==> src/rtl/pay_pkg.sv <==
// Shared types and helpers for the pay_ctrl_n payment-menu controller.
package pay_pkg;

    typedef enum logic [2:0] {
        StMenu,
        StCash,
        StAuth,
        StChange,
        StReceipt,
        StFinish,
        StDisabled
    } pay_state_t;

    localparam int unsigned CASH_IDX = 0;

    // Adds two amounts and clamps to the all-ones value of a width-bit bus.
    function automatic logic [31:0] sat_add(input logic [31:0] a, input logic [31:0] b,
                                            input int unsigned width);
        logic [32:0] sum;
        logic [32:0] max;
        sum = {1'b0, a} + {1'b0, b};
        max = (33'd1 << width) - 33'd1;
        return 32'((sum > max) ? max : sum);
    endfunction

endpackage

==> src/rtl/pay_timeout_cnt.sv <==
// Idle-cycle counter with synchronous clear, count enable and a terminal flag.
module pay_timeout_cnt #(
    parameter int unsigned TIMEOUT_CYC = 1023
) (
    input  logic clk,
    input  logic reset,
    input  logic clr,
    input  logic en,
    output logic expired
);

    localparam int unsigned CW = $clog2(TIMEOUT_CYC + 1);

    logic [CW-1:0] cnt_q, cnt_d;

    assign expired = (cnt_q == CW'(TIMEOUT_CYC));

    always_comb begin
        cnt_d = cnt_q;
        if (clr) begin
            cnt_d = '0;
        end else if (en && !expired) begin
            cnt_d = cnt_q + 1'b1;
        end
    end

    always_ff @(posedge clk or posedge reset) begin
        if (reset) begin
            cnt_q <= '0;
        end else begin
            cnt_q <= cnt_d;
        end
    end

endmodule

==> src/rtl/pay_ctrl_n.sv <==
// Payment-menu controller: cash/electronic selection, change, refund, receipt, finish.
// Define PAY_MENU_WRAP_EN to make menu navigation wrap instead of saturate.
module pay_ctrl_n
    import pay_pkg::*;
#(
    parameter int unsigned N_METHODS   = 2,
    parameter int unsigned AMT_W       = 8,
    parameter int unsigned TIMEOUT_CYC = 1023,
    parameter int unsigned RECEIPT_CYC = 4
) (
    input  logic                         clk,
    input  logic                         reset,
    input  logic                         en,
    input  logic                         btn_next,
    input  logic                         btn_prev,
    input  logic                         btn_sel,
    input  logic                         btn_cancel,
    input  logic [AMT_W-1:0]             price,
    input  logic                         coin_valid,
    input  logic [AMT_W-1:0]             coin_val,
    input  logic                         auth_ok,
    input  logic                         auth_fail,
    output logic [$clog2(N_METHODS)-1:0] method_idx,
    output logic                         auth_req,
    output logic                         change_valid,
    output logic [AMT_W-1:0]             change_amt,
    output logic                         receipt,
    output logic                         done,
    output logic                         err
);

    localparam int unsigned IW = $clog2(N_METHODS);
    localparam int unsigned RW = $clog2(RECEIPT_CYC + 1);
    localparam logic [IW-1:0] IDX_MAX = IW'(N_METHODS - 1);
    localparam logic [RW-1:0] RCPT_LAST = RW'(RECEIPT_CYC - 1);

    pay_state_t state_q, state_d;
    logic [IW-1:0] idx_q, idx_d;
    logic [AMT_W-1:0] credit_q, credit_d, price_q, price_d, credit_plus;
    logic [RW-1:0] rcpt_q, rcpt_d;
    logic change_valid_d, err_d;
    logic [AMT_W-1:0] change_amt_d;
    logic activity, in_wait, to_expired, timeout;

    assign activity = coin_valid | btn_next | btn_prev | btn_sel | btn_cancel;
    assign in_wait  = (state_q == StCash) || (state_q == StAuth);
    // A coin or button arriving on the terminal cycle restarts the idle window.
    assign timeout  = to_expired && !activity;
    assign credit_plus = AMT_W'(sat_add(32'(credit_q), coin_valid ? 32'(coin_val) : 32'd0,
                                        AMT_W));

    pay_timeout_cnt #(
        .TIMEOUT_CYC(TIMEOUT_CYC)
    ) u_timeout (
        .clk    (clk),
        .reset  (reset),
        .clr    (!in_wait || activity),
        .en     (in_wait),
        .expired(to_expired)
    );

    always_comb begin
        state_d        = state_q;
        idx_d          = idx_q;
        credit_d       = credit_q;
        price_d        = price_q;
        rcpt_d         = '0;
        change_valid_d = 1'b0;
        change_amt_d   = '0;
        err_d          = 1'b0;
        if (!en) begin
            if (state_q != StDisabled) begin
                state_d        = StDisabled;
                change_valid_d = (credit_q != '0);
                change_amt_d   = credit_q;
                credit_d       = '0;
            end
        end else begin
            unique case (state_q)
                StMenu: begin
`ifdef PAY_MENU_WRAP_EN
                    if (btn_next) begin
                        idx_d = (idx_q == IDX_MAX) ? '0 : idx_q + 1'b1;
                    end else if (btn_prev) begin
                        idx_d = (idx_q == '0) ? IDX_MAX : idx_q - 1'b1;
                    end else
`else
                    if (btn_next) begin
                        idx_d = (idx_q == IDX_MAX) ? idx_q : idx_q + 1'b1;
                    end else if (btn_prev) begin
                        idx_d = (idx_q == '0) ? idx_q : idx_q - 1'b1;
                    end else
`endif
                    if (btn_sel) begin
                        price_d  = price;
                        credit_d = '0;
                        state_d  = (idx_q == IW'(CASH_IDX)) ? StCash : StAuth;
                    end
                end
                StCash: begin
                    if (btn_cancel) begin
                        change_valid_d = (credit_plus != '0);
                        change_amt_d   = credit_plus;
                        credit_d       = '0;
                        state_d        = StMenu;
                    end else if (credit_q >= price_q) begin
                        credit_d = credit_plus;
                        state_d  = StChange;
                    end else if (timeout) begin
                        err_d          = 1'b1;
                        change_valid_d = (credit_q != '0);
                        change_amt_d   = credit_q;
                        credit_d       = '0;
                        state_d        = StMenu;
                    end else begin
                        credit_d = credit_plus;
                    end
                end
                StAuth: begin
                    if (auth_fail || btn_cancel) begin
                        err_d   = auth_fail;
                        state_d = StMenu;
                    end else if (auth_ok) begin
                        state_d = StReceipt;
                    end else if (timeout) begin
                        err_d   = 1'b1;
                        state_d = StMenu;
                    end
                end
                StChange: begin
                    change_valid_d = 1'b1;
                    change_amt_d   = credit_q - price_q;
                    credit_d       = '0;
                    state_d        = StReceipt;
                end
                StReceipt: begin
                    if (rcpt_q == RCPT_LAST) begin
                        state_d = StFinish;
                    end else begin
                        rcpt_d = rcpt_q + 1'b1;
                    end
                end
                StFinish: begin
                    if (btn_sel || btn_cancel) begin
                        state_d = StMenu;
                    end
                end
                StDisabled: begin
                    idx_d   = '0;
                    state_d = StMenu;
                end
                default: state_d = StMenu;
            endcase
        end
    end

    always_ff @(posedge clk or posedge reset) begin
        if (reset) begin
            state_q      <= StMenu;
            idx_q        <= '0;
            credit_q     <= '0;
            price_q      <= '0;
            rcpt_q       <= '0;
            auth_req     <= 1'b0;
            change_valid <= 1'b0;
            change_amt   <= '0;
            receipt      <= 1'b0;
            done         <= 1'b0;
            err          <= 1'b0;
        end else begin
            state_q      <= state_d;
            idx_q        <= idx_d;
            credit_q     <= credit_d;
            price_q      <= price_d;
            rcpt_q       <= rcpt_d;
            auth_req     <= (state_d == StAuth);
            change_valid <= change_valid_d;
            change_amt   <= change_amt_d;
            receipt      <= (state_d == StReceipt);
            done         <= (state_d == StFinish);
            err          <= err_d;
        end
    end

    assign method_idx = idx_q;

endmodule

==> config.mk <==
export PLATFORM = asap7
export DESIGN_NAME = pay_ctrl_n
export DESIGN_NICKNAME = d
export VERILOG_FILES = /design/src/rtl/pay_pkg.sv /design/src/rtl/pay_timeout_cnt.sv /design/src/rtl/pay_ctrl_n.sv
export SDC_FILE = /design/constraint.sdc
export NUM_CORES = 1
export LEC_CHECK = 0
export BUFFER_PORTS_ARGS = -buffer_cell BUFx2_ASAP7_75t_R
export CORE_UTILIZATION = 55
export CORNER = WC
export DETAILED_ROUTE_END_ITERATION = 12
export HOLD_SLACK_MARGIN = 6.0
export PLACE_DENSITY_LB_ADDON = 0.1
export SETUP_SLACK_MARGIN = 50.0
export SKIP_CTS_REPAIR_TIMING = 1
export SYNTH_ARGS = -nofsm -noshare
export SYNTH_HDL_FRONTEND = slang
export SYNTH_SLANG_ARGS = --single-unit
==> constraint.sdc <==
# times in ps, capacitances in fF
create_clock -name clk -period 780 [get_ports clk]
set_input_delay 39 -clock clk [delete_from_list [all_inputs] [get_ports clk]]
set_output_delay 39 -clock clk [all_outputs]
set_load 5 [all_outputs]
Yosys cells after proc, flatten, opt, wreduce, memory -nomap -nowiden
Cells that the tools add are included.
Storage, ports and cells
  register bits after elaboration: 46
  input port bits: 26
  output and inout port bits: 14
  word-level logic and storage cells: 115
Operators by class
  reductions and logical operators: 18
  multiplexer cells: 54
  equality and inequality tests: 17
  add/subtract/negate cells: 6
  magnitude comparators: 2
  bitwise logic cells: 6
Operators by type and width (number)
  $mux W8: 15
  $mux W3: 15
  $pmux W8 S3: 1
  $mux W10: 2
  $pmux W3 S6: 1
  $pmux W8 S2: 1
  $reduce_bool A8 Y1: 2
  $eq A3 B3 Y1 const B: 5
  $mux W1: 15
  $ne A3 B3 Y1 const B: 5
  $eq A3 B2 Y1 const B: 4
  $add A10 B1 Y10 const B: 1
  $eq A10 B10 Y1 const B: 1
  $reduce_and A5 Y1: 2
  $add A8 B8 Y9: 1
  $gt A9 B8 Y1 const B: 1
  $ge A8 B8 Y1: 1
  $sub A8 B8 Y8: 1
  $pmux W1 S2: 3
  $reduce_bool A2 Y1: 3
  $logic_or A1 B1 Y1: 4
  $ne A4 B1 Y1 const B: 1
  $or A1 B1 Y1: 4
  $add A3 B1 Y3 const B: 1
  other kinds (9): 13

Depth between registers and ports, before layout
Gate-level depths: netlist of the first run.
  depth after elaboration: 12
  depth in mapped cells: 14
  depth with buffers taken out: 11

Hierarchy
Synthesis of the first run repeated with hierarchy kept, for this count alone.
Unflattened totals
  cell total of the unflattened synthesis: 364
  area total of the unflattened synthesis: 49.557 um^2
Modules (own cells, without submodules)
  pay_ctrl_n: cells each 304, times used 1, area an instance 40.853 um^2, sequential area each 13.647 um^2
  pay_timeout_cnt: cells each 60, times used 1, area an instance 8.704 um^2, sequential area each 3.791 um^2

Worst setup path before layout of the first run
Ideal clock, no wire load.
  path kind: input to register
  start: in coin_valid
  end: reg change_amt[5]
  required time: 767.1 ps
  arrival time: 647.8 ps
  path buffers: 4
  path slack: 119.3 ps
  library setup time: 12.9 ps
  stages on the path: 14
  cells stage by stage: BUFx12f -> BUFx12f -> BUFx5 -> AND2x2 -> FAx1 -> AO221x1 -> OA211x2 -> AOI21x1 -> AO32x1 -> OR4x1 -> OR2x6 -> BUFx12f -> OA21x2 -> OR3x1
On the way
  cells in the longest elaborated chain, start to end: 11
  elaborated cells on any way between the ends: 15
  classes of those cells: add/sub: 1; order compare: 1; mux: 7; bitwise: 4; reduce/logical: 2
Ends and longest elaborated chain
  start: declaration: line pay_ctrl_n.sv:19  | input logic coin_valid,
  branches (longest 8 deep; another with $add A8 B8 Y9)
  $mux W8 (*): line pay_ctrl_n.sv:101  | if (btn_cancel) begin
  $pmux W8 S2 (*): line pay_ctrl_n.sv:79  | unique case (state_q)
  $mux W8 (*): line pay_ctrl_n.sv:71  | if (!en) begin
  via change_amt_d[5]: line pay_ctrl_n.sv:42  | logic [AMT_W-1:0] change_amt_d;
  end signal: assignment: line pay_ctrl_n.sv:178  | change_amt <= change_amt_d;
  end: declaration: line pay_ctrl_n.sv:26  | output logic [AMT_W-1:0] change_amt,
Mark *: on every way through the listed nets, which the timed path passes.
A chain may end at the register's enable or synchronous reset.

Worst setup path in the final report of the first run
  start: reg credit_q[1]
  end: reg change_amt[0]
On the way
  cells in the longest elaborated chain, start to end: 6
  elaborated cells on any way between the ends: 8
  classes of those cells: add/sub: 1; order compare: 2; mux: 5
Ends and longest elaborated chain
  start: declaration: line pay_ctrl_n.sv:39  | logic [AMT_W-1:0] credit_q, credit_d, price_q, price_d, credit_plus;
  start signal: assignment: line pay_ctrl_n.sv:173  | credit_q <= credit_d;
  $add A8 B8 Y9: line pay_pkg.sv:21  | sum = {1'b0, a} + {1'b0, b};
  $gt A9 B8 Y1: line pay_pkg.sv:23  | return 32'((sum > max) ? max : sum);
  $mux W8: line pay_pkg.sv:23
  $mux W8 (*): line pay_ctrl_n.sv:101
  $pmux W8 S2 (*): line pay_ctrl_n.sv:79
  $mux W8 (*): line pay_ctrl_n.sv:71
  via change_amt_d[0]: line pay_ctrl_n.sv:42
The timed path passes the listed nets; every way through them passes the cells marked *.

==> results of run 1 <==
==> critical path: stages (launching register included) <==
cell and delay [ps]:
DFFASRHQNx1 137, INVx2 51, FAx1 70, AO221x1 65, OA211x2 53, AOI21x1 40, AO32x1 57, OR4x1 71
OR2x6 58, OA21x2 40, AO221x1 45
==> placed cells by master, fill, tap and decap left out, drive strengths merged, types with 16 or more instances in the layout <==
master,synthesis,final
BUF,22,72
INV,54,54
NOR2,18,18
AND2,20,20
TIEHI,1,46
OAI21,17,17
AND3,23,23
OA21,34,34
NAND2,19,19
OR3,22,22
DFFASRHQN,46,46
AO21,25,25
XNOR2,16,16
==> registers in the layout, indices dropped and copies added, names as in the netlist <==
signal,flops
price_q,8
credit_q,8
change_valid,1
change_amt,8
auth_req,1
receipt,1
u_timeout.cnt_q,10
err,1
rcpt_q,3
state_q,3
method_idx,1
done,1
==> cell usage after synthesis (4+ instances only) <==
master	instances
AO221x1	6
AOI21x1	6
AND2x2	20
AO21x1	25
OA21x2	34
OR5x1	8
NAND2x1	18
AND3x1	23
BUFx2	14
OAI21x1	17
XNOR2x2	15
INVx1	50
OR2x2	5
OAI22x1	7
NOR2x1	18
AND4x1	5
DFFASRHQNx1	46
OR4x1	10
AO32x1	4
OA211x2	12
OR3x1	22
AND5x1	6
MAJx2	6
XOR2x2	5
==> metrics by stage <==
stage | instance area [µm²] | cells
floorplan | 56.03 | 460
global placement | 59.08 | 556
detailed placement | 59.08 | 556
CTS | 59.89 | 564
global route | 61.21 | 582
finish | 61.21 | 582
==> routing by layer <==
layer	wire length, µm	global-route usage [%]	vias up
M6	0	0	0
M1	-	-	1605
M5	23	1.677	0
M2	423	24.01	2360
M3	593	20.46	221
M4	100	2.342	33
M7	0	0	-
==> cells by family (layout without fill, tap and decap cells) <==
kind of cell,after synthesis,in the layout,share of synthesized area (%)
AOI/OAI and AO/OA,118,118,24.54
DFF,46,46,32.25
and+or+nand+nor,145,145,25.67
buffers and inverters,76,126,8.981
other,1,46,0.08091
adders and majority gates,8,8,2.211
xor gates and xnor gates,21,21,6.257
==> final cells by class <==
type                            instances  area share (%)
Sequential cell                        46           28.49
Multi-Input combinational cell        292           51.83
Tap cell                               72           3.430
Timing Repair Buffer                   64           7.623
Clock buffer                            8           1.334
Inverter                               54           4.002
Tie cell                               46           3.287
==> final timing paths <==
kind / cells after the start / to / from
setup / recovery: 10 / change_amt[0]$_DFF_PP0_ / credit_q[1]$_DFFE_PP0P_
hold / removal: 3 / rcpt_q[0]$_DFF_PP0_ / reset
setup reg to reg: 10 / change_amt[0]$_DFF_PP0_ / credit_q[1]$_DFFE_PP0P_
hold reg to reg: 1 / u_timeout.cnt_q[9]$_DFFE_PP0P_ / u_timeout.cnt_q[9]$_DFFE_PP0P_
max in group asynchronous: 4 / credit_q[1]$_DFFE_PP0P_ / reset
min in group clk: 3 / method_idx$_DFFE_PP0P_ / btn_next
==> report_power, final <==
part | switching (W) | total [W] | leakage [nW] | internal [W]
Clock | 0.0000169 | 0.0000307 | 13.2 | 0.0000137
Sequential | 0.00000333 | 0.0000407 | 90.0 | 0.0000373
Combinational | 0.0000189 | 0.0000372 | 581 | 0.0000177
==> impl_metrics.ini, run 1 <==
[placement]
place_ws_ps = 102.2
io_buffers = 39
routabilityCongestion = 0.5859
post-dp-hpwl_um = 869.6

[floorplan]
fp.dieW_um = 11.91
start_util_pct = 56.28
io_pins = 40
core_area_um2 = 96.05
die_area_um2 = 141.9
row_count = 36
die_h_um = 11.91

[layout]
nFillCells = 570
areaGrowthSynthToFinish_pct = 13.21
multi_input_area_um2 = 31.73
antennaDiodeCount = 0
fin_util_pct = 63.72
layout-drive-gt1-share_pct = 35.69
fin_nets = 537
regArea_um2 = 17.44

[yosys]
synthCells = 415
ys_types = 45
synth_top_cell_by_area = DFFASRHQNx1
synth_top_flop_cell = DFFASRHQNx1
ys_top_cells_by_area = DFFASRHQNx1, OA21x2, XNOR2x2, AO21x1, INVx1
netlist_area_um2 = 54.06
synth-seq-cells = 46
synth-async-reset-ratio_pct = 100.0
syn_area_per_cell_um2 = 0.1303
yosysWarnings = 1
seq_area_frac_synth_pct = 32.25
netlist.area_leader.share_pct = 32.25

[pwr]
peakVddDrop_uv = 883.5
power_density_mw_per_mm2 = 1774
power.total_w = 0.0001086
p_leak_nw = 684.7

[clock_network]
max-clock-path-buffers = 2
htreeDepth = 2
cts.sinks = 46
clk_pin_slew_ps = 64
clk_latency_ps = 83
cts_tree = done
root_buffer = BUFx2
cts_buffers = 5

[timing]
finalMaxSlewViolations = 0
worst_pin_slew_ps = 172.7
timing.final.hold_violations = 0
relSlewSlack_pct = 46.04
clock.fmax_mhz = 1449
hold_ws_ps = 5.935
setup_viol = 0
rsz0062_at_grt = false
final.setup.worst_slack_ps = 89.96
min_period_ps = 690.0
clock_skew_ps = 10.08
tns_ps = 0
finalCritPeriodShare_pct = 88.47

[detailed_routing]
drt-initial-drc-count = 150
drc = 0
avgRoutedWirePerCell_um = 1.960
vias = 4219
postRouteAntennaNets = 0
first_pass_iters = 4
viasPerCell = 7.249
wirelength_um = 1141

[worst_setup_path]
rrSetupSlack_ps = 90
startpoint_type = register
critPathCaptureType = register
crit_fanout = 13
crit_type = reg2reg
arrival_ps = 772
required_ps = 862

[global_routing]
first_global_vias = 3756
grt-ovfl-total = 0
grt_max_degree = 28
track_usage_pct = 9.969
grt_first_pass_wirelength_um = 1824

[hold_path]
min_path_type = in2async

[flow_run]
max_cap_viol_count = 0

[run_status]
status = complete, no violations
(Power assumes the default switching activity.)
==> inputs of run 2 (changes only) <==
--- a/config.mk
+++ b/config.mk
@@ -5,10 +5,11 @@
 export SDC_FILE = /design/constraint.sdc
 export NUM_CORES = 1
 export LEC_CHECK = 0
-export BUFFER_PORTS_ARGS = -buffer_cell BUFx2_ASAP7_75t_R
+export ABC_AREA = 1
 export CORE_UTILIZATION = 55
 export CORNER = WC
 export DETAILED_ROUTE_END_ITERATION = 12
+export DONT_BUFFER_PORTS = 1
 export HOLD_SLACK_MARGIN = 6.0
 export PLACE_DENSITY_LB_ADDON = 0.1
 export SETUP_SLACK_MARGIN = 50.0
==> impl_metrics.ini, run 2 <==
[timing]
relSlewSlack_pct = 29.41
worst_pin_slew_ps = 225.9
tns_ps = 0
rsz0062_at_grt = false
clock.fmax_mhz = 1509
finalMaxSlewViolations = 0
clock_skew_ps = 9.825
timing.final.hold_violations = 0
min_period_ps = 662.8
finalCritPeriodShare_pct = 84.97
setup_viol = 0

[yosys]
netlist_area_um2 = 54.03
syn_area_per_cell_um2 = 0.1280
synth-async-reset-ratio_pct = 100.0
synth_top_cell_by_area = DFFASRHQNx1
ys_top_cells_by_area = DFFASRHQNx1, AOI21x1, OAI21x1, NOR2x1, INVx1
netlist.area_leader.share_pct = 32.27
seq_area_frac_synth_pct = 32.27
yosysMostFrequentCell = INVx1
yosysWarnings = 1
synthCells = 422
ys_types = 43
synth_top_flop_cell = DFFASRHQNx1
synth_common_cells = INVx1, DFFASRHQNx1, NOR2x1
synth-seq-cells = 46

[pwr]
power_density_mw_per_mm2 = 1786
p_int_w = 0.00006727
p_clk_share_pct = 29.7
power.switching_w = 0.00004019
power.total_w = 0.0001081
p_sw_share_pct = 37.18
peakVddDrop_uv = 692.0
p_comb_share_pct = 31.1
p_leak_nw = 628.0
power_frac_seq_pct = 39.2

[layout]
layout-drive-gt1-share_pct = 25.05
mostFrequentLayoutCells = INVx1, DFFASRHQNx1, TIEHIx1
areaGrowthSynthToFinish_pct = 12.01
largest_reg_flops = 10
antennaDiodeCount = 0
nFillCells = 546
layout.cells.most_common = INVx1
fin_nets = 530
regMostFlops = u_timeout.cnt_q

[floorplan]
start_util_pct = 56.25
io_pins = 40
core_area_um2 = 96.05
die_h_um = 11.91
die_area_um2 = 141.9
row_count = 36
fp.dieW_um = 11.91

[hold_path]
hold_depth = 2
min_path_type = in2reg

[detailed_routing]
first_pass_iters = 3
postRouteAntennaNets = 0
viasPerCell = 6.610
drt-initial-drc-count = 62
wirelength_um = 1022
vias = 3801
drc = 0
avgRoutedWirePerCell_um = 1.777

[clock_network]
cts.sinks = 46
root_buffer = BUFx2
htreeDepth = 2
cts_buffers = 5
clk_latency_ps = 85
cts_tree = done
max-clock-path-buffers = 2
clk_pin_slew_ps = 66

[worst_setup_path]
crit_fanout = 7
rrSetupSlack_ps = 117
startpoint_type = register
worstReg2RegEnd = change_valid$_DFF_PP0_
reg2regPathDepth = 13
required_ps = 841
r2r-start = credit_q[1]$_DFFE_PP0P_
crit_type = reg2reg
crit_path_end = change_valid$_DFF_PP0_
critPathLaunch = credit_q[1]$_DFFE_PP0P_
arrival_ps = 724
critPathCaptureType = register

[global_routing]
grt-ovfl-total = 0
grt_first_pass_wirelength_um = 1627
track_usage_pct = 9.039
first_global_vias = 3365
grt_max_degree = 27

[placement]
routabilityCongestion = 0.5725
post-dp-hpwl_um = 808.9
io_buffers = 0

[run_status]
status = complete, no violations

[flow_run]
max_cap_viol_count = 0
run 2: cell count changes after synthesis, moves of 11 or more:
cell,before,now
AOI21x1,6,35
NAND2x1,18,31
BUFx2,14,3
OA21x2,34,9
NOR2x1,18,36
XNOR2x2,15,3
OR3x1,22,6
OA211x2,12,0
INVx1,50,70
OAI21x1,17,34
run 2: final cells by class:
cell class	instances	area, µm²	share of cell area [%]
Tie cell	46	2.012	3.324
Tap cell	72	2.100	3.469
Clock inverter	1	0.07290	0.1205
Sequential cell	46	17.44	28.81
Timing Repair Buffer	38	2.770	4.577
Inverter	80	3.776	6.239
Multi-Input combinational cell	285	31.58	52.18
Clock buffer	7	0.7727	1.277
run 2: worst min-delay path by stage:
stage,startpoint,to,slack [ps]
after floorplan,btn_cancel,change_valid$_DFF_PP0_,49
after global placement,en,state_q[1]$_DFF_PP0_,32
after detailed placement,en,state_q[1]$_DFF_PP0_,32
after CTS,en,state_q[1]$_DFF_PP0_,-76
after global routing,en,change_amt[4]$_DFF_PP0_,9
final,en,change_amt[4]$_DFF_PP0_,11
run 2: power groups by stage:
| stage | Combinational (W) | Sequential, W | Clock [W] |
|---|---|---|---|
| floorplan | 0.0000276 | 0.0000431 | 0 |
| global placement | 0.0000285 | 0.0000435 | 0 |
| detailed placement | 0.0000288 | 0.0000435 | 0 |
| CTS | 0.0000289 | 0.0000424 | 0.0000327 |
| global route | 0.0000354 | 0.0000427 | 0.0000340 |
| finish | 0.0000336 | 0.0000424 | 0.0000322 |
run 2: worst max-delay path: stages, from the launching register on:
cell and delay [ps]:
DFFASRHQNx1 154, INVx1 74, FAx1 64, INVx1 40, AOI211x1 48, NOR2x1 27
AOI21x1 39, INVx3 32, AOI21x1 33, NAND3x1 34, AOI21x1 17, BUFx2 30
OAI21x1 17, BUFx2 28
run 2: per-stage QoR:
step	worst slack [ps]	hold slack (ps)	instances	area, µm²	util, %
after detailed placement	176.4	32.04	530	56.98	59.32
after floorplan	233.0	49.13	467	56.00	-
after CTS	172.0	-75.57	538	57.82	60.20
after global placement	190.3	32.36	530	56.98	59.32
after global routing	92.60	8.542	575	60.52	63.01
final	117.2	11.20	575	60.52	63.01
run 2: cells by family after synthesis:
logic type | after synthesis | synth area share, %
other cells | 1 | 0.08095
simple gates | 145 | 27.17
compound gates | 119 | 24.99
xor+xnor | 17 | 5.046
buf+inv | 90 | 9.201
flops | 46 | 32.27
fa+ha+maj | 4 | 1.241
run 2: layer usage:
metal / track usage (%) / up-vias / wire length, µm
M6: 0 / 0 / 0
M7: 0 / - / 0
M4: 1.851 / 33 / 80
M2: 22.34 / 2110 / 404
M3: 17.93 / 182 / 509
M1: - / 1476 / -
M5: 1.977 / 0 / 27
==> inputs of run 3 (changes only) <==
==> constraint.sdc (replaced) <==
# times in ps, capacitances in fF
create_clock -name clk -period 610 [get_ports clk]
set_input_delay 30.5 -clock clk [delete_from_list [all_inputs] [get_ports clk]]
set_output_delay 30.5 -clock clk [all_outputs]
set_load 5 [all_outputs]
==> impl_metrics.ini, run 3 (same netlist as run 2, synthesis figures left out) <==
[floorplan]
fp.dieW_um = 11.91
die_h_um = 11.91
start_util_pct = 56.25
row_count = 36
io_pins = 40
die_area_um2 = 141.9
core_area_um2 = 96.05

[placement]
place_inst = 537
post-dp-hpwl_um = 818.5
io_buffers = 0
place_ws_ps = 68.51
routabilityCongestion = 0.5814

[detailed_routing]
wl_m2_um = 404
vias = 3803
viasPerCell = 6.468
wirelength_um = 1026
first_pass_iters = 4
avgRoutedWirePerCell_um = 1.745
drt-initial-drc-count = 75
drc = 0
m3_length_um = 491
m4_length_um = 88
postRouteAntennaNets = 0

[timing]
timing.final.hold_violations = 0
min_period_ps = 529.2
finalCritPeriodShare_pct = 86.75
finalMaxSlewViolations = 0
final.setup.worst_slack_ps = 80.82
relSlewSlack_pct = 28.44
worst_pin_slew_ps = 229.0
rsz0062_at_grt = false
clock.fmax_mhz = 1890
hold_ws_ps = 8.993
setup_viol = 0
clock_skew_ps = 12.25
tns_ps = 0

[layout]
areaGrowthSynthToFinish_pct = 13.36
layoutNonFillerInstCount = 588
fin_nets = 543
mostFrequentLayoutCells = INVx1, BUFx2, DFFASRHQNx1, TIEHIx1, NOR2x1
antennaDiodeCount = 0
layout-drive-gt1-share_pct = 26.94
largest_reg_flops = 10
regMostFlops = u_timeout.cnt_q
layout.cells.most_common = INVx1

[clock_network]
cts.sinks = 46
cts_buffers = 5
max-clock-path-buffers = 2
htreeDepth = 2
cts_tree = done
clk_pin_slew_ps = 75
root_buffer = BUFx2
clk_latency_ps = 88

[worst_setup_path]
arrival_ps = 581
crit_type = reg2reg
critPathCaptureType = register
required_ps = 662
startpoint_type = register
rrSetupSlack_ps = 81
crit_fanout = 5

[run_status]
status = complete, no violations

[global_routing]
first_global_vias = 3460
track_usage_pct = 9.027
grt-ovfl-total = 0
grt_max_degree = 27
grt_first_pass_wirelength_um = 1634

[hold_path]
min_path_type = in2reg

[pwr]
power_density_mw_per_mm2 = 2134
p_leak_nw = 638.9
peakVddDrop_uv = 1101

[flow_run]
max_cap_viol_count = 0
run 3: cell count changes in the layout (fill, tap and decap cells not counted):
cell    change
BUFx10      -2
BUFx2      +12
BUFx3       +1
INVx3       +1
INVx5       +1
run 3: path summary, 6_finish.rpt:
path,start,endpoint,cells past startpoint
min in group asynchronous,reset,u_timeout.cnt_q[6]$_DFFE_PP0P_,4
max reg2reg,credit_q[1]$_DFFE_PP0P_,change_amt[4]$_DFF_PP0_,11
max in group asynchronous,reset,change_amt[0]$_DFF_PP0_,4
min reg2reg,u_timeout.cnt_q[9]$_DFFE_PP0P_,u_timeout.cnt_q[8]$_DFFE_PP0P_,1
min,coin_val[7],credit_q[7]$_DFFE_PP0P_,5
max,credit_q[1]$_DFFE_PP0P_,change_amt[4]$_DFF_PP0_,11
run 3: power breakdown:
part	internal, W	switching [W]	leakage (nW)
Sequential	0.0000491	0.00000491	92.1
Combinational	0.0000192	0.0000234	538
Clock	0.00000882	0.0000246	8.60
run 3: per-layer routing:
layer | up-vias | track usage (%) | share of wire (%)
M1 | 1502 | - | -
M2 | 2072 | 22.22 | 39
M3 | 186 | 17.18 | 48
M4 | 43 | 2.285 | 8.6
M5 | 0 | 2.636 | 4.0
M6 | 0 | 0 | 0
M7 | - | 0 | 0
run 3: through the flow:
| stage | instance area (µm²) | power (W) | util (%) |
|---|---|---|---|
| 5_1_grt | 61.25 | 0.0001350 | 63.77 |
| 3_3_place_gp | 57.50 | 0.00009215 | 59.87 |
| 2_1_floorplan | 56.00 | 0.00009020 | - |
| 3_5_place_dp | 57.50 | 0.00009254 | 59.87 |
| 4_1_cts | 58.12 | 0.0001245 | 60.50 |
| 6_report | 61.25 | 0.0001307 | 63.77 |
run 3: worst max-delay path, cell delays in order, from the launching register on:
cell and delay [ps]:
DFFASRHQNx1 121, INVx1 58, FAx1 45, INVx1 33
AOI211x1 45, NOR2x1 26, AOI21x1 38, INVx3 30
AOI21x1 27, OAI21x1 28, AOI21x1 23, OAI21x1 20
run 3: layout make-up:
cell class                      count  area (µm²)
Clock buffer                        5      0.3645
Clock inverter                      3      0.2479
Fill cell                         549       34.80
Inverter                           80       3.776
Multi-Input combinational cell    285       31.58
Sequential cell                    46       17.44
Tap cell                           72       2.100
Tie cell                           46       2.012
Timing Repair Buffer               51       3.732
